The PDK used here is IHP SG13G2 with a modified .lib file: the timing, capacitance and power values were changed, while the .lef, .gds and wire RC files are unchanged. All results below are for the modified .lib, and differ from what the original PDK gives.

### src/rtl/cache_types_pkg.sv
// Shared types for the cache-side arbiter: FSM state encoding and channel-index width helper.
package cache_types_pkg;

    typedef enum logic {
        IDLE = 1'b0,
        BUSY = 1'b1
    } arb_state_t;

    // A single channel still needs a 1-bit index so vectors never collapse to zero width.
    function automatic int ch_idx_w(input int n);
        return (n > 1) ? $clog2(n) : 1;
    endfunction

endpackage

### src/rtl/cache_arbiter_pick.sv
// Combinational winner picker: fixed lowest-index priority or round-robin from last+1.
// Zero latency; masked-out requesters are simply never chosen.
module arb_pick
    import cache_types_pkg::*;
#(
    parameter int NUM_CH = 2,
    parameter int IDX_W  = ch_idx_w(NUM_CH)
) (
    input  logic [NUM_CH-1:0] i_req,
    input  logic [NUM_CH-1:0] i_excl,
    input  logic [IDX_W-1:0]  i_last,
    input  logic              i_rr,
    output logic [NUM_CH-1:0] o_win,
    output logic              o_vld
);

    logic [NUM_CH-1:0] w_cand;

    assign w_cand = i_req & ~i_excl;
    assign o_vld  = |w_cand;

    always_comb begin : pick
        logic found;
        int   pos;
        o_win = '0;
        found = 1'b0;
        pos   = 0;
        if (!i_rr) begin
            for (int i = 0; i < NUM_CH; i++) begin
                if (w_cand[i] && !found) begin
                    o_win[i] = 1'b1;
                    found    = 1'b1;
                end
            end
        end else begin
            // Walk positions last+1 .. last+NUM_CH, wrapping modulo NUM_CH (works for non-powers of 2).
            for (int k = 1; k <= NUM_CH; k++) begin
                pos = int'(i_last) + k;
                if (pos >= NUM_CH) pos = pos - NUM_CH;
                for (int i = 0; i < NUM_CH; i++) begin
                    if (i == pos && w_cand[i] && !found) begin
                        o_win[i] = 1'b1;
                        found    = 1'b1;
                    end
                end
            end
        end
    end

endmodule

### src/rtl/cache_arbiter.sv
// N-channel Wishbone-style arbiter muxing cache masters onto one downstream port.
// Grant registered one cycle after request; handoff on ack edge with no bubble; no preemption.
module cache_arbiter
    import cache_types_pkg::*;
#(
    parameter int NUM_CH  = 2,
    parameter int ADDR_W  = 16,
    parameter int DATA_W  = 128,
    parameter int SEL_W   = DATA_W / 8,
    parameter int RR_MODE = 0
) (
    input  logic                     clk,
    input  logic                     rst,
    input  logic [NUM_CH-1:0]        s_cyc,
    input  logic [NUM_CH-1:0]        s_stb,
    input  logic [NUM_CH-1:0]        s_we,
    input  logic [NUM_CH*ADDR_W-1:0] s_adr,
    input  logic [NUM_CH*SEL_W-1:0]  s_sel,
    input  logic [NUM_CH*DATA_W-1:0] s_wdata,
    output logic [NUM_CH-1:0]        s_ack,
    output logic [DATA_W-1:0]        s_rdata,
    output logic                     m_cyc,
    output logic                     m_stb,
    output logic                     m_we,
    output logic [ADDR_W-1:0]        m_adr,
    output logic [SEL_W-1:0]         m_sel,
    output logic [DATA_W-1:0]        m_wdata,
    input  logic [DATA_W-1:0]        m_rdata,
    input  logic                     m_ack,
    output logic [NUM_CH-1:0]        grant
);

    localparam int IDX_W = ch_idx_w(NUM_CH);

    arb_state_t        r_state, w_state_nxt;
    logic [NUM_CH-1:0] r_gnt, w_gnt_nxt;
    logic [IDX_W-1:0]  r_last, w_last_nxt;

    logic [NUM_CH-1:0] w_req;
    logic [NUM_CH-1:0] w_win;
    logic              w_win_vld;
    logic [IDX_W-1:0]  w_win_idx;
    logic              w_release;

    assign w_req = s_cyc & s_stb;

    // Excluding the current grant keeps the just-served channel from winning at its own ack edge.
    arb_pick #(
        .NUM_CH (NUM_CH),
        .IDX_W  (IDX_W)
    ) u_pick (
        .i_req  (w_req),
        .i_excl (r_gnt),
        .i_last (r_last),
        .i_rr   (RR_MODE != 0),
        .o_win  (w_win),
        .o_vld  (w_win_vld)
    );

    always_comb begin
        w_win_idx = '0;
        for (int i = 0; i < NUM_CH; i++) begin
            if (w_win[i]) w_win_idx = IDX_W'(i);
        end
    end

    // Completion or abort (granted master dropped cyc) both release the grant.
    assign w_release = (r_state == BUSY) && (m_ack || !(|(r_gnt & s_cyc)));

    always_ff @(posedge clk or posedge rst) begin
        if (rst) begin
            r_state <= IDLE;
            r_gnt   <= '0;
            r_last  <= IDX_W'(NUM_CH - 1);
        end else begin
            r_state <= w_state_nxt;
            r_gnt   <= w_gnt_nxt;
            r_last  <= w_last_nxt;
        end
    end

    always_comb begin
        w_state_nxt = r_state;
        w_gnt_nxt   = r_gnt;
        w_last_nxt  = r_last;
        case (r_state)
            IDLE: begin
                if (w_win_vld) begin
                    w_state_nxt = BUSY;
                    w_gnt_nxt   = w_win;
                    w_last_nxt  = w_win_idx;
                end
            end
            BUSY: begin
                if (w_release) begin
                    if (w_win_vld) begin
                        w_gnt_nxt  = w_win;
                        w_last_nxt = w_win_idx;
                    end else begin
                        w_state_nxt = IDLE;
                        w_gnt_nxt   = '0;
                    end
                end
            end
            default: begin
                w_state_nxt = IDLE;
                w_gnt_nxt   = '0;
            end
        endcase
    end

    // One-hot AND-OR mux; a zero grant (idle or reset) forces every output low.
    always_comb begin
        m_cyc   = 1'b0;
        m_stb   = 1'b0;
        m_we    = 1'b0;
        m_adr   = '0;
        m_sel   = '0;
        m_wdata = '0;
        s_ack   = '0;
        for (int i = 0; i < NUM_CH; i++) begin
            if (r_gnt[i]) begin
                m_cyc    = m_cyc | s_cyc[i];
                m_stb    = m_stb | s_stb[i];
                m_we     = m_we  | s_we[i];
                m_adr    = m_adr   | s_adr[i*ADDR_W +: ADDR_W];
                m_sel    = m_sel   | s_sel[i*SEL_W +: SEL_W];
                m_wdata  = m_wdata | s_wdata[i*DATA_W +: DATA_W];
                s_ack[i] = m_ack & s_cyc[i];
            end
        end
    end

    assign grant   = r_gnt;
    assign s_rdata = m_rdata;

endmodule

### config.mk
export PLATFORM = ihp-sg13g2
export DESIGN_NAME = cache_arbiter
export DESIGN_NICKNAME = d
export VERILOG_FILES = /design/src/rtl/cache_types_pkg.sv /design/src/rtl/cache_arbiter_pick.sv /design/src/rtl/cache_arbiter.sv
export SDC_FILE = /design/constraint.sdc
export NUM_CORES = 1
export LEC_CHECK = 0
export ABC_AREA = 1
export BUFFER_PORTS_ARGS = -buffer_cell sg13g2_buf_1
export CAP_MARGIN = 20
export CORE_AREA = 20 20 235 238
export DETAILED_ROUTE_END_ITERATION = 7
export DIE_AREA = 0 0 255 258
export LIB_FILES = /design/modified/sg13g2_stdcell_typ_1p20V_25C.lib
export SLEW_MARGIN = 0
export SYNTH_ARGS = -nofsm -noshare
export SYNTH_HDL_FRONTEND = slang
export SYNTH_SLANG_ARGS = --single-unit
### constraint.sdc
create_clock -name clk -period 1.2 [get_ports clk]
set_clock_uncertainty 0.05 [all_clocks]
set_input_delay 0.18 -clock clk [delete_from_list [all_inputs] [get_ports clk]]
set_output_delay 0.18 -clock clk [all_outputs]
set_load 0.02 [all_outputs]
### ihp-sg13g2_excerpts/config.mk
# From ihp-sg13g2/config.mk (excerpt)
# The design's config.mk overrides what is set with ?=.
export DONT_USE_CELLS += \
sg13g2_lgcp_1 \
sg13g2_sighold \
sg13g2_slgcp_1 \
sg13g2_dfrbp_2
export IO_PLACER_V ?= Metal2
export IO_PLACER_H ?= Metal3
export CORE_MARGIN ?= 17.5
export PLACE_DENSITY ?= 0.65
export MIN_ROUTING_LAYER    ?= Metal2
export MAX_ROUTING_LAYER    ?= Metal5
### ihp-sg13g2_excerpts/tech.lef
# From ihp-sg13g2/lef/sg13g2_tech.lef (excerpt)
LAYER Metal2
  TYPE ROUTING ;
  DIRECTION VERTICAL ;
  PITCH 0.48 ;
  WIDTH 0.20 ;
END Metal2
LAYER Metal3
  TYPE ROUTING ;
  DIRECTION HORIZONTAL ;
  PITCH 0.42 ;
  WIDTH 0.20 ;
END Metal3
LAYER Metal4
  TYPE ROUTING ;
  DIRECTION VERTICAL ;
  PITCH 0.48 ;
  WIDTH 0.20 ;
END Metal4
LAYER Metal5
  TYPE ROUTING ;
  DIRECTION HORIZONTAL ;
  PITCH 0.42 ;
  WIDTH 0.20 ;
END Metal5
# From ihp-sg13g2/lef/sg13g2_stdcell.lef (excerpt)
SITE CoreSite
  CLASS CORE ;
  SIZE 0.48 BY 3.78 ;
END CoreSite
### ihp-sg13g2_excerpts/setRC.tcl
# From ihp-sg13g2/setRC.tcl (excerpt)
# kohm/um and pF/um, for estimates until the routed wires are extracted.
set_layer_rc -layer Metal2 -resistance 2.53519E-03 -capacitance 1.69121E-04
set_layer_rc -layer Metal3 -resistance 1.54329E-03 -capacitance 1.82832E-04
set_layer_rc -layer Metal4 -resistance 6.31424E-04 -capacitance 1.66454E-04
set_layer_rc -layer Metal5 -resistance 6.84051E-04 -capacitance 8.57431E-05
set_wire_rc -signal -resistance 2.07259E-03 -capacitance 1.73072E-04
set_wire_rc -clock -resistance 2.48603E-03 -capacitance 1.44812E-04
### ihp-sg13g2_excerpts/modified/cells.lib
/* Modified .lib (not the original IHP SG13G2 values) */
/* Excerpt of the modified library that the flow read. It holds, for a selection of cell families,
   the type with the most total area after synthesis of the first run. It also covers part of the
   worst setup path after layout of the first run. Delay tables are given for some arcs of that
   path, cut to the rows and columns near its slews and loads. Further tables are examples, with
   their first few index points only. Everything else is left out. */
/* /design/modified/sg13g2_stdcell_typ_1p20V_25C.lib (modified) */
library (sg13g2_stdcell_typ_1p20V_25C) {
  delay_model : table_lookup;
  capacitive_load_unit (1,pf);
  leakage_power_unit : "1pW";
  time_unit : "1ns";
  voltage_unit : "1V";
  nom_voltage : 1.2;
  power_lut_template (POWER_7x7ds1) {
    variable_1 : input_transition_time;
    variable_2 : total_output_net_capacitance;
  }
  lu_table_template (TIMING_DELAY_7x7ds1) {
    variable_1 : input_net_transition;
    variable_2 : total_output_net_capacitance;
  }
  cell (sg13g2_buf_1) {
    area : 7.2576;
    cell_leakage_power : 70.6029;
    pin (X) {
      direction : "output";
      function : "A";
      max_capacitance : 0.3;
      timing () {
        related_pin : "A";
        timing_sense : positive_unate;
        timing_type : combinational;
        cell_rise (TIMING_DELAY_7x7ds1) {
          index_1 ("0.0186, 0.0966, 0.174");
          index_2 ("0.001, 0.0234, 0.039");
          values ( \
            "0.0387667, 0.0899457, 0.123935", \
            "0.06472, 0.116398, 0.150443", \
            "0.0809546, 0.133208, 0.167188" \
          );
        }
      }
    }
    pin (A) {
      direction : "input";
      capacitance : 0.00235393;
    }
  }
  cell (sg13g2_dfrbpq_1) {
    area : 48.9888;
    cell_leakage_power : 347.151;
    pin (Q) {
      direction : "output";
      function : "IQ";
      max_capacitance : 0.3;
    }
    pin (CLK) {
      direction : "input";
      capacitance : 0.00371137;
    }
    pin (D) {
      direction : "input";
      capacitance : 0.00190229;
    }
    pin (RESET_B) {
      direction : "input";
      capacitance : 0.00681612;
    }
    ff (IQ,IQN) {
      clear : "RESET_B'";
      clocked_on : "CLK";
      next_state : "D";
    }
  }
  cell (sg13g2_dfrbpq_2) {
    area : 50.8032;
    pin (Q) {
      direction : "output";
      function : "IQ";
      max_capacitance : 0.6;
      timing () {
        related_pin : "CLK";
        timing_sense : non_unate;
        timing_type : rising_edge;
        cell_fall (TIMING_DELAY_7x7ds1) {
          index_1 ("0.0186, 0.0966, 0.174");
          index_2 ("0.001, 0.0468, 0.078");
          values ( \
            "0.175136, 0.240627, 0.277439", \
            "0.214592, 0.280008, 0.31686", \
            "0.241172, 0.306583, 0.343439" \
          );
        }
      }
    }
    pin (CLK) {
      direction : "input";
      capacitance : 0.00372394;
    }
    pin (D) {
      direction : "input";
      capacitance : 0.0019072;
    }
    pin (RESET_B) {
      direction : "input";
      capacitance : 0.00687516;
    }
    ff (IQ,IQN) {
      clear : "RESET_B'";
      clocked_on : "CLK";
      next_state : "D";
    }
  }
  cell (sg13g2_inv_1) {
    area : 5.4432;
    cell_leakage_power : 44.1022;
    pin (Y) {
      direction : "output";
      function : "!(A)";
      max_capacitance : 0.3;
      internal_power () {
        related_pin : "A";
        rise_power (POWER_7x7ds1) {
          index_1 ("0.0186, 0.0966, 0.174");
          index_2 ("0.001, 0.0234");
          values ( \
            "0.000956573, 0.00123009", \
            "0.00095629, 0.00107784", \
            "0.00107188, 0.00104274" \
          );
        }
      }
    }
    pin (A) {
      direction : "input";
      capacitance : 0.00318287;
    }
  }
  cell (sg13g2_inv_4) {
    area : 10.8864;
    pin (Y) {
      direction : "output";
      function : "!(A)";
      max_capacitance : 1.2;
      timing () {
        related_pin : "A";
        timing_sense : negative_unate;
        timing_type : combinational;
        cell_rise (TIMING_DELAY_7x7ds1) {
          index_1 ("0.0186, 0.0966, 0.174");
          index_2 ("0.001, 0.0936, 0.156");
          values ( \
            "0.0147048, 0.0742804, 0.112478", \
            "0.0273381, 0.111605, 0.151281", \
            "0.0334144, 0.141099, 0.185544" \
          );
        }
      }
    }
    pin (A) {
      direction : "input";
      capacitance : 0.0124554;
    }
  }
  cell (sg13g2_nand2_1) {
    area : 7.2576;
    cell_leakage_power : 48.7474;
    pin (Y) {
      direction : "output";
      function : "!(A*B)";
      max_capacitance : 0.3;
      timing () {
        related_pin : "A";
        timing_sense : negative_unate;
        timing_type : combinational;
        cell_rise (TIMING_DELAY_7x7ds1) {
          index_1 ("0.0186, 0.0966");
          index_2 ("0.001, 0.0234, 0.039");
          values ( \
            "0.0204462, 0.0781743, 0.117086", \
            "0.039335, 0.116562, 0.156862" \
          );
        }
      }
      internal_power () {
        related_pin : "B";
        rise_power (POWER_7x7ds1) {
          index_1 ("0.0186, 0.0966");
          index_2 ("0.001, 0.0234");
          values ( \
            "0.00189897, 0.0020426", \
            "0.00175046, 0.00191008" \
          );
        }
      }
    }
    pin (A) {
      direction : "input";
      capacitance : 0.00268391;
    }
    pin (B) {
      direction : "input";
      capacitance : 0.00276965;
    }
  }
  cell (sg13g2_nor2_1) {
    area : 7.2576;
    cell_leakage_power : 57.2172;
    pin (Y) {
      direction : "output";
      function : "!(A+B)";
      max_capacitance : 0.3;
      timing () {
        related_pin : "A";
        timing_sense : negative_unate;
        timing_type : combinational;
        cell_rise (TIMING_DELAY_7x7ds1) {
          index_1 ("0.0186, 0.0966, 0.174");
          index_2 ("0.001, 0.0234, 0.039");
          values ( \
            "0.0243298, 0.100292, 0.152364", \
            "0.0380541, 0.118343, 0.17059", \
            "0.0455114, 0.134094, 0.187007" \
          );
        }
      }
    }
    pin (A) {
      direction : "input";
      capacitance : 0.00273661;
    }
    pin (B) {
      direction : "input";
      capacitance : 0.00262715;
    }
  }
  cell (sg13g2_o21ai_1) {
    area : 9.072;
    cell_leakage_power : 96.2464;
    pin (Y) {
      direction : "output";
      function : "!((A1+A2)*B1)";
      max_capacitance : 0.3;
      timing () {
        related_pin : "A1";
        timing_sense : negative_unate;
        timing_type : combinational;
        cell_fall (TIMING_DELAY_7x7ds1) {
          index_1 ("0.0186, 0.0966");
          index_2 ("0.001, 0.0234, 0.039");
          values ( \
            "0.0333667, 0.101796, 0.148389", \
            "0.0527128, 0.12712, 0.174049" \
          );
        }
      }
      internal_power () {
        related_pin : "B1";
        rise_power (POWER_7x7ds1) {
          index_1 ("0.0186, 0.0966");
          index_2 ("0.001, 0.0234");
          values ( \
            "0.00132913, 0.00173218", \
            "0.00120876, 0.00154695" \
          );
        }
      }
    }
    pin (A1) {
      direction : "input";
      capacitance : 0.00296696;
    }
    pin (A2) {
      direction : "input";
      capacitance : 0.00293973;
    }
    pin (B1) {
      direction : "input";
      capacitance : 0.00282447;
    }
  }
}
The following results are with the modified .lib, not the original.
; Yosys cells after proc, flatten, opt, wreduce, memory -nomap -nowiden
; Index checks and enable logic that the tools add are counted.
[op_classes]
n_mux = 23
bitwise = 13
eq_ne = 2
reduce_logical = 8
[op_table]
columns = op, n
row1 = $mux W128, 2
row2 = $or A128 B128 Y128, 1
row3 = $mux W16, 4
row4 = $or A16 B16 Y16, 2
row5 = $mux W1, 12
row6 = $and A2 B2 Y2, 3
row7 = $mux W2, 3
row8 = $ne A2 B1 Y1 const B, 2
row9 = $pmux W2 S2, 1
row10 = $reduce_or A2 Y1, 2
row11 = $or A1 B1 Y1, 3
row12 = $and A1 B1 Y1, 2
row13 = $logic_and A1 B1 Y1, 2
row14 = $logic_not A1 Y1, 2
row15 = $not A2 Y2, 1
row16 = $pmux W1 S2, 1
row17 = $reduce_and A2 Y1, 1
row18 = $logic_or A1 B1 Y1, 1
row19 = $not A1 Y1, 1
[word_totals]
reg_bits = 3

; Logic depth before layout (Yosys ltp)
; Gate-level depths: netlist of the first run.
[depth]
word_depth = 9
mapped_depth = 8
mapped_depth_nobuf = 8

; Hierarchy
; Synthesis of the first run repeated with hierarchy kept, for this count alone.
[hier_totals]
hier_cells = 699
area_unflattened_um2 = 5720.8
[by_module_without_submodules]
columns = mod, area_each_um2, instances, cells_per_inst
row1 = cache_arbiter, 5641.0, 1, 690
row2 = arb_pick, 79.8, 1, 9

; Worst setup path before layout of the first run
; OpenSTA, ideal clock, no wires.
[synth_path]
kind = reg-to-output
from = register r_gnt[1] (netlist: grant[1])
to = output m_wdata[100]
slack_ps = 315
path_stages_with_launch = 6
t_arrival_ps = 655
required_ps = 970
cell_sequence = dfrbpq_1 > inv_4 > buf_8 > buf_16 > buf_16 > o21ai_1
[synth_between]
elab_chain_cells = 1
[synth_lines]
columns = element, line_no
row1 = from (decl), cache_arbiter.sv:36  ; logic [NUM_CH-1:0] r_gnt, w_gnt_nxt;
row2 = from (signal assigned), cache_arbiter.sv:77  ; r_gnt <= w_gnt_nxt;
row3 = $mux W128, cache_arbiter.sv:122  ; if (r_gnt[i]) begin
row4 = to (decl), cache_arbiter.sv:27  ; output logic [DATA_W-1:0] m_wdata,
; No other way between the ends.

; Final worst setup path of the first run
[layout_path]
from = register r_gnt[1] (netlist: grant[1])
to = output m_wdata[110]
; The elaborated chain is that of the path after synthesis.

; Use of the excerpt's cells after synthesis of the first run
[synth_cells_by_type]
columns = lib_cell, n, total_area_um2
row1 = o21ai_1, 162, 1469.7
row2 = nand2_1, 164, 1190.2
row3 = inv_1, 171, 930.8
row4 = buf_1, 128, 929.0
row5 = dfrbpq_1, 3, 147.0
row6 = nor2_1, 5, 36.3
row7 = inv_4, 1, 10.9
row8 = other types (11), 52, 918.1
row9 = all cells, 686, 5631.9

; Worst setup path after layout of the first run, arc by arc
; Loads are pin plus wire capacitance. Wire resistance can move a delay away from a plain table lookup.
[layout_path_start]
kind = reg-to-output
launch_clock_arrival_ns = 0.0916
[layout_path_arcs]
columns = lib_cell, pins, edges, wire_delay_in_ns, input_slew_ns, fanout, output_load_pF, cell_delay_ns, out_arrival_ns
row1 = dfrbpq_2, CLK to Q, rise to fall, 0.0000, 0.0153, 4, 0.0264, 0.2097, 0.3012
row2 = inv_4, A to Y, fall to rise, 0.0003, 0.0556, 8, 0.0448, 0.0532, 0.3547
row3 = buf_1, A to X, rise to rise, 0.0003, 0.0511, 8, 0.0329, 0.1214, 0.4764
row4 = buf_1, A to X, rise to rise, 0.0007, 0.1091, 6, 0.0262, 0.1249, 0.6020
row5 = buf_1, A to X, rise to rise, 0.0002, 0.0881, 5, 0.0194, 0.1042, 0.7064
row6 = o21ai_1, A1 to Y, rise to fall, 0.0001, 0.0679, 1, 0.0048, 0.0578, 0.7643
row7 = buf_1, A to X, fall to fall, 0.0000, 0.0369, 1, 0.0246, 0.0922, 0.8566
[layout_path_end]
t_arrival_ns = 0.8570
required_ns = 0.9700
slack_ns = 0.1130

The following results are with the modified .lib, not the original.
==> results of run 1 <==
[through the flow]
step                instances  setup WS (ns)  utilization (%)  instance area, um2
global route             1083        0.03663            18.12                8232
floorplan                 686         0.3154                -                5632
global placement         1079         0.2124            17.93                8145
finish                   1083         0.1130            18.12                8232
detailed placement       1079         0.1789            17.93                8145
CTS                      1083        0.06803            18.12                8230
[layout by cell type, fill, tap and decap left out, drive strengths merged]
cell and n:
inv 175, nor2b 5, nor3 4, dfrbpq 3, nand2 165, nor2 7, o21ai 162, buf 561
nand3 1
[power by group]
group          switching, mW  internal [mW]
registers             0.0128          0.126
clock network         0.0541          0.151
logic                   2.11          0.787
total                   2.18           1.06
[worst max-delay path: cells and delay by family (launching register included)]
kind                   cells  cell delay, ns
flip-flops                 1            0.21
AO/OA/AOI/OAI              1            0.06
buffers and inverters      5            0.48
[final timing paths]
kind | end
min in group clk | grant[1]$_DFFE_PP0P_
hold reg to reg | grant[1]$_DFFE_PP0P_
setup / recovery | m_wdata[110]
setup reg to reg | grant[1]$_DFFE_PP0P_
hold / removal | grant[1]$_DFFE_PP0P_
max in group asynchronous | grant[0]$_DFFE_PP0P_
[routing by layer]
layer / global-route usage (%) / up-vias / part of all wire (%)
Metal5: 0.08887 / - / 0.40
Metal1: - / 2686 / -
Metal3: 12.08 / 221 / 52
Metal4: 0.3338 / 8 / 5.2
Metal2: 14.28 / 2642 / 43
[logic make-up (layout without fill, tap and decap cells)]
logic type / count (synthesis) / in the layout
buffers and inverters: 339 / 736
AND/OR/NAND/NOR: 182 / 182
AO/OA/AOI/OAI: 162 / 162
flip-flops: 3 / 3
[registers in the layout, indices dropped and copies added, names as in the netlist]
signal / cells
grant: 2
r_state: 1
[cell type report]
type | instances | area, um2
Multi-Input combinational cell | 344 | 2830
Inverter | 175 | 963.4
Timing Repair Buffer | 557 | 4204
Fill cell | 3432 | 37190
Clock buffer | 4 | 85.28
Sequential cell | 3 | 148.8
==> flow_summary.toml, run 1 <==
[detailed_routing]
first_iter_violations = 361
first_pass_iters = 4
vias = 5557
wl_metal3_um = 18460
drt-total-wl_um = 35740
viasPerCell = 5.131
drc = 0
route.metal4.wl_um = 1860
drtAntennaViolNets = 0
routedWlPerCell_um = 33.00
wl_metal2_um = 15280

[place]
io_buffer_count = 495
gp_congestion = 0.6670
dp_hpwl_um = 33580

[floorplan]
num_rows = 56
die_area_um2 = 65790
core_um2 = 45420
start_util_pct = 12.40
die_width_um = 255
taps = 0
die_y_um = 258
io_pins = 752

[global_routing]
grt_pass1_vias = 5399
gr-total-overflow = 0
grt_first_pass_wirelength_um = 46850
grt_start_max_net_pins = 9
antenna_found_initial = 2
grt_usage_pct = 6.642

[run]
maxCapViolCount = 0

[worst_setup_path]
crit_fanout = 8
cpMostUsedCell = "buf_1"
cp_cell_sequence = "inv_4 -> buf_1 -> buf_1 -> buf_1 -> o21ai_1 -> buf_1"
worst-setup-path-type = "reg2out"
critical_path_arrival_ns = 0.86
startpoint = "grant[1]$_DFFE_PP0P_"
reg2reg_slack_ns = 0.31
reg2regPathDepth = 10
endpoint_kind = "output pin"
critical_path.max_stage_delay_ns = 0.21
slowest_stage = "dfrbpq_2"
crit_required_ns = 0.97
r2r-start = "grant[1]$_DFFE_PP0P_"
setup.worst_path.start_class = "flop"

[clock_network]
cts.htree.levels = 1
cts_setup_buffers = 0
clkTransAtPathRegs_ns = 0.02
cts_root_buf = "buf_8"
cts.repair.resized = 0
numCtsBuffers = 3
cts_buffer_depth = 2
cts_tree = "built"
hold_buffers = 0
insertion_delay_ns = 0.09
clkSinkCount = 3

[timing]
drv_fanout = 0
setup_tns_ns = 0
post-route-period-util_pct = 90.58
fin_hold_ws_ns = 0.2963
slew_viol_final = 0
fin_crit_ns = 1.087
slew_headroom_pct = 94.40
timing.fmax_mhz = 920.0
rsz0062_at_grt = "no"
setup_viol = 0
worstMarginPinSlew_ns = 0.1404
report.final.hold_viol_count = 0

[pwr]
power_density_nw_per_um2 = 394.2
fin_total_pwr_mw = 3.245
ir_worst_vdd_v = 0.003902
p_leak_nw = 1256

[synthesis]
synth-xor-area-share_pct = 0
yosysWarnings = 1
yosys.area_share.simple_pct = 24.16
yosysMostFrequentCell = "inv_1"
yosysTopAreaCell = "o21ai_1"
synth_commonest_cells = "171 x inv_1, 164 x nand2_1, 162 x o21ai_1"
synth_comb_area_leader = "buffers and inverters"
yosysSeqAreaShare_pct = 2.610
synth_nets = 1143
synthesis.area_um2 = 5632
syn_inst = 686
synth-seq-cells = 3
netlist.area_leader.share_pct = 26.10
synth_area_leaders = "o21ai_1 26%, nand2_1 21%, inv_1 17%"
ys_types = 18
syn_area_per_cell_um2 = 8.210
ys.flop_type = "dfrbpq_1"
muxShareOfSynthArea_pct = 0
synth_compound_area_share_pct = 26.10

[final_layout]
antennaDiodeCount = 0
drive_above_1_share_pct = 3.509
area_delta_synth_final_pct = 46.17
nNetsFinal = 1541

[hold_path]
hold_class = "in2async"

[status]
status = "completed"
(Power assumes the default switching activity.)
==> inputs of run 2 (changes only) <==
- REMOVE_ABC_BUFFERS: default -> 1
The following results are with the modified .lib, not the original.
==> flow_summary.toml, run 2 (same netlist as run 1, synthesis figures left out) <==
[detailed_routing]
vias = 5523
drc = 0
routedWlPerCell_um = 55.29
first_pass_iters = 4
first_iter_violations = 235
drt-total-wl_um = 59710
viasPerCell = 5.114
drtAntennaViolNets = 0

[pwr]
comb_power_share_pct = 90.4
p_sw_mw = 2.337
p_seq_share_pct = 3.9
pwr-share-clk_pct = 5.7
ir_worst_vdd_v = 0.01044
p_leak_nw = 1249
power.internal_mw = 1.237
power_density_nw_per_um2 = 416.6
p_sw_share_pct = 65.37

[clock_network]
hold_buffers = 0
numCtsBuffers = 3
insertion_delay_ns = 0.09
cts.htree.levels = 1
cts_setup_buffers = 0
clkSinkCount = 3
clkTransAtPathRegs_ns = 0.02
cts_root_buf = "buf_8"
cts_tree = "built"
cts_buffer_depth = 2

[final_layout]
final_cell_mix = "511 x buf_1, 171 x inv_1, 164 x nand2_1"
fin_cells = 1080
drive_above_1_share_pct = 5.278
antennaDiodeCount = 0
area_delta_synth_final_pct = 52.35
mostFrequentLayoutCell = "buf_1"
post-route-util_pct = 18.89
largest_register_ffs = 2
nNetsFinal = 1538

[global_routing]
antenna_found_initial = 1
grt_start_max_net_pins = 9
gr-total-overflow = 0
grt_usage_pct = 11.22
grt_first_pass_wirelength_um = 70860
grt_pass1_vias = 5565

[timing]
slew_headroom_pct = 89.42
setup_viol = 0
setup_tns_ns = 0
post-route-period-util_pct = 92.76
drv_fanout = 0
report.final.hold_viol_count = 0
rsz0062_at_grt = "no"
slew_viol_final = 0
fin_ws_ns = 0.08683
worstMarginPinSlew_ns = 0.2653
fin_crit_ns = 1.113
timing.fmax_mhz = 898.3

[worst_setup_path]
worst-setup-path-type = "reg2out"
critical_path_arrival_ns = 0.88
crit_fanout = 8
crit_required_ns = 0.97
setup.worst_path.start_class = "flop"
endpoint_kind = "output pin"

[floorplan]
num_rows = 56
die_area_um2 = 65790
start_util_pct = 12.40
taps = 0
io_pins = 752
die_y_um = 258
die_width_um = 255
core_um2 = 45420

[place]
io_buffer_count = 495
gp_congestion = 0.6532
placed_cells = 1076
dp_hpwl_um = 56660
place_ws_ns = -0.01093

[status]
status = "completed"

[run]
maxCapViolCount = 0

[hold_path]
hold_class = "in2async"
==> run 2: cell types whose count changed in the layout (fill, tap and decap cells not counted), sizes merged <==
| cell | before | now |
|---|---|---|
| buf | 561 | 558 |
==> run 2: worst paths after layout <==
path                                       from                    to  slack (ns)  cells past startpoint
max in group asynchronous                   rst  grant[1]$_DFFE_PP0P_        0.79                      2
setup reg to reg           grant[0]$_DFFE_PP0P_  grant[1]$_DFFE_PP0P_        0.34                     10
hold / removal                              rst     r_state$_DFF_PP0_        0.29                      2
min in group clk           grant[1]$_DFFE_PP0P_  grant[1]$_DFFE_PP0P_        0.30                      3
hold reg to reg            grant[1]$_DFFE_PP0P_  grant[1]$_DFFE_PP0P_        0.30                      3
setup / recovery           grant[1]$_DFFE_PP0P_           m_wdata[85]        0.09                      6
==> run 2: layout make-up <==
class	instances	area [um2]
multi-input combinational	344	2830
inverter	175	963.4
fill	3452	36840
clock buffer	4	85.28
sequential	3	148.8
timing repair buffer	554	4552
==> run 2: metal layers <==
| layer | vias up | wire, um | global-route usage, % |
|---|---|---|---|
| Metal1 | 2684 | - | - |
| Metal2 | 2548 | 20630 | 17.43 |
| Metal3 | 213 | 30510 | 20.82 |
| Metal4 | 78 | 1498 | 0.3539 |
| Metal5 | - | 7071 | 5.123 |
==> run 2: worst max-delay path: stages (launching register included) <==
cell	delay, ns
dfrbpq_2	0.21
inv_4	0.05
buf_4	0.08
buf_2	0.09
buf_1	0.10
o21ai_1	0.13
buf_1	0.13
==> run 2: power by group through the flow <==
stage | Combinational, mW | Sequential [mW] | Clock, mW
6_report | 3.23 | 0.140 | 0.203
5_1_grt | 3.53 | 0.141 | 0.211
4_1_cts | 3.29 | 0.140 | 0.204
3_5_place_dp | 3.27 | 0.139 | 0
3_3_place_gp | 3.24 | 0.138 | 0
2_1_floorplan | 1.52 | 0.265 | 0
==> run 2: timing repair <==
item | CTS | global route
resized for setup | 3 | 1
endpoints found under the setup margin | 3 | 2
pin swaps | 2 | 1
==> run 2: stage by stage <==
| step | total power [mW] | cell area, um2 | hold WS (ns) |
|---|---|---|---|
| 3_5_place_dp | 3.412 | 8484 | 0.3101 |
| 3_3_place_gp | 3.380 | 8484 | 0.3044 |
| 4_1_cts | 3.636 | 8578 | 0.2887 |
| 5_1_grt | 3.887 | 8580 | 0.3097 |
| 2_1_floorplan | 1.784 | 3941 | 0.2849 |
| 6_report | 3.575 | 8580 | 0.2856 |
==> inputs of run 3 (changes only) <==
- BUFFER_PORTS_ARGS: -buffer_cell sg13g2_buf_1 -> -buffer_cell sg13g2_buf_2
The following results are with the modified .lib, not the original.
==> flow_summary.toml, run 3 (same netlist as run 1, synthesis figures left out) <==
[timing]
setup_viol = 0
worstMarginPinSlew_ns = 0.1619
drv_fanout = 0
fin_hold_ws_ns = 0.3029
rsz0062_at_grt = "no"
fin_crit_ns = 1.095
timing.fmax_mhz = 913.6
fin_ws_ns = 0.1054
report.final.hold_viol_count = 0
post-route-period-util_pct = 91.22
slew_headroom_pct = 93.55
slew_viol_final = 0
setup_tns_ns = 0

[detailed_routing]
drc = 0
viasPerCell = 5.103
routedWlPerCell_um = 56.17
first_iter_violations = 195
first_pass_iters = 4
drt-total-wl_um = 61000
vias = 5542
drtAntennaViolNets = 0

[pwr]
p_sw_mw = 2.330
pwr-share-clk_pct = 5.7
comb_power_share_pct = 90.4
p_sw_share_pct = 64.89
p_seq_share_pct = 3.9
fin_total_pwr_mw = 3.591
ir_worst_vdd_v = 0.005715
p_leak_nw = 1241
power.internal_mw = 1.259
power_density_nw_per_um2 = 397.3

[place]
placed_cells = 1082
place_ws_ns = 0.07213
dp_hpwl_um = 57710
placed_cell_area_um2 = 8947
io_buffer_count = 495
gp_congestion = 0.6573

[global_routing]
grt_first_pass_wirelength_um = 72860
antenna_found_initial = 0
gr-total-overflow = 0
grt_usage_pct = 11.50
grt_pass1_vias = 5807
grt_start_max_net_pins = 9

[worst_setup_path]
critical_path.max_stage_delay_ns = 0.22
slowest_stage = "dfrbpq_2"
worst-setup-path-type = "reg2out"
crit_required_ns = 0.97
setup.worst_path.start_class = "flop"
cpMostUsedCell = "buf_2"
critPathBufInv = 5
cp_cell_sequence = "inv_4 -> buf_8 -> buf_1 -> buf_2 -> o21ai_1 -> buf_2"
endpoint_kind = "output pin"
crit_family = "buffers and inverters"
crit_fanout = 8
critical_path_arrival_ns = 0.86

[final_layout]
stdcell_area_um2 = 9038
nNetsFinal = 1544
fillers = 3447
antennaDiodeCount = 0
drive_above_1_share_pct = 47.51
fin_cells = 1086
area_delta_synth_final_pct = 60.47
mostFrequentLayoutCell = "buf_2"
largest_register_ffs = 2
final_cell_mix = "499 x buf_2, 171 x inv_1, 164 x nand2_1"
post-route-util_pct = 19.90

[clock_network]
clkSinkCount = 3
cts_setup_buffers = 0
cts_root_buf = "buf_8"
numCtsBuffers = 3
cts_buffer_depth = 2
cts.htree.levels = 1
cts_tree = "built"
clkTransAtPathRegs_ns = 0.01
insertion_delay_ns = 0.09

[floorplan]
io_pins = 752
die_area_um2 = 65790
num_rows = 56
die_width_um = 255
taps = 0
core_um2 = 45420
die_y_um = 258
start_util_pct = 12.40

[hold_path]
hold_class = "in2reg"

[status]
status = "completed"

[run]
maxCapViolCount = 0
[run 3: cell count changes in the layout (fill, tap and decap cells not counted), sizes merged]
cell  before  now
buf      558  564
[run 3: per-layer routing]
metal	wire (um)	track usage, %	up-vias
Metal1	-	-	2695
Metal2	21950	18.17	2568
Metal3	30890	21.25	199
Metal4	1071	0.3539	80
Metal5	7094	5.123	-
[run 3: final timing paths]
check                                       end                  from  cells past startpoint  slack [ns]
min in group asynchronous  grant[1]$_DFFE_PP0P_                   rst                      2        0.31
setup reg to reg           grant[1]$_DFFE_PP0P_  grant[0]$_DFFE_PP0P_                     10        0.34
max in group asynchronous     r_state$_DFF_PP0_                   rst                      2        0.77
setup / recovery                    m_wdata[12]  grant[1]$_DFFE_PP0P_                      6        0.11
hold / removal                r_state$_DFF_PP0_              s_cyc[1]                      5        0.30
hold reg to reg            grant[1]$_DFFE_PP0P_  grant[1]$_DFFE_PP0P_                      3        0.31
[run 3: cell type report]
cell class / count / area [um2] / share of cell area [%]
Inverter: 175 / 963.4 / 10.66
Timing Repair Buffer: 560 / 5010 / 55.43
Multi-Input combinational cell: 344 / 2830 / 31.32
Clock buffer: 4 / 85.28 / 0.9436
Sequential cell: 3 / 148.8 / 1.646
[run 3: what timing repair did]
item                       4_1_cts  5_1_grt
setup endpoints to repair        3        1
pin swaps                        2        1
hold buffers                     0        0
resized for setup                2        1
[run 3: worst reg2reg max path, stage by stage (launching register included)]
cell and delay, ns:
dfrbpq_1 0.21, buf_8 0.08, buf_1 0.11, inv_2 0.05
nor2_1 0.04, nor2_2 0.03, nor2_2 0.04, inv_2 0.03
nand2_1 0.03, nor2b_1 0.06, inv_1 0.03
[run 3: power groups by stage]
| stage | Sequential [mW] | Clock [mW] | Combinational [mW] |
|---|---|---|---|
| detailed placement | 0.139 | 0 | 3.28 |
| global route | 0.142 | 0.219 | 3.55 |
| global placement | 0.138 | 0 | 3.27 |
| finish | 0.139 | 0.206 | 3.25 |
| CTS | 0.140 | 0.209 | 3.30 |
| floorplan | 0.265 | 0 | 1.52 |
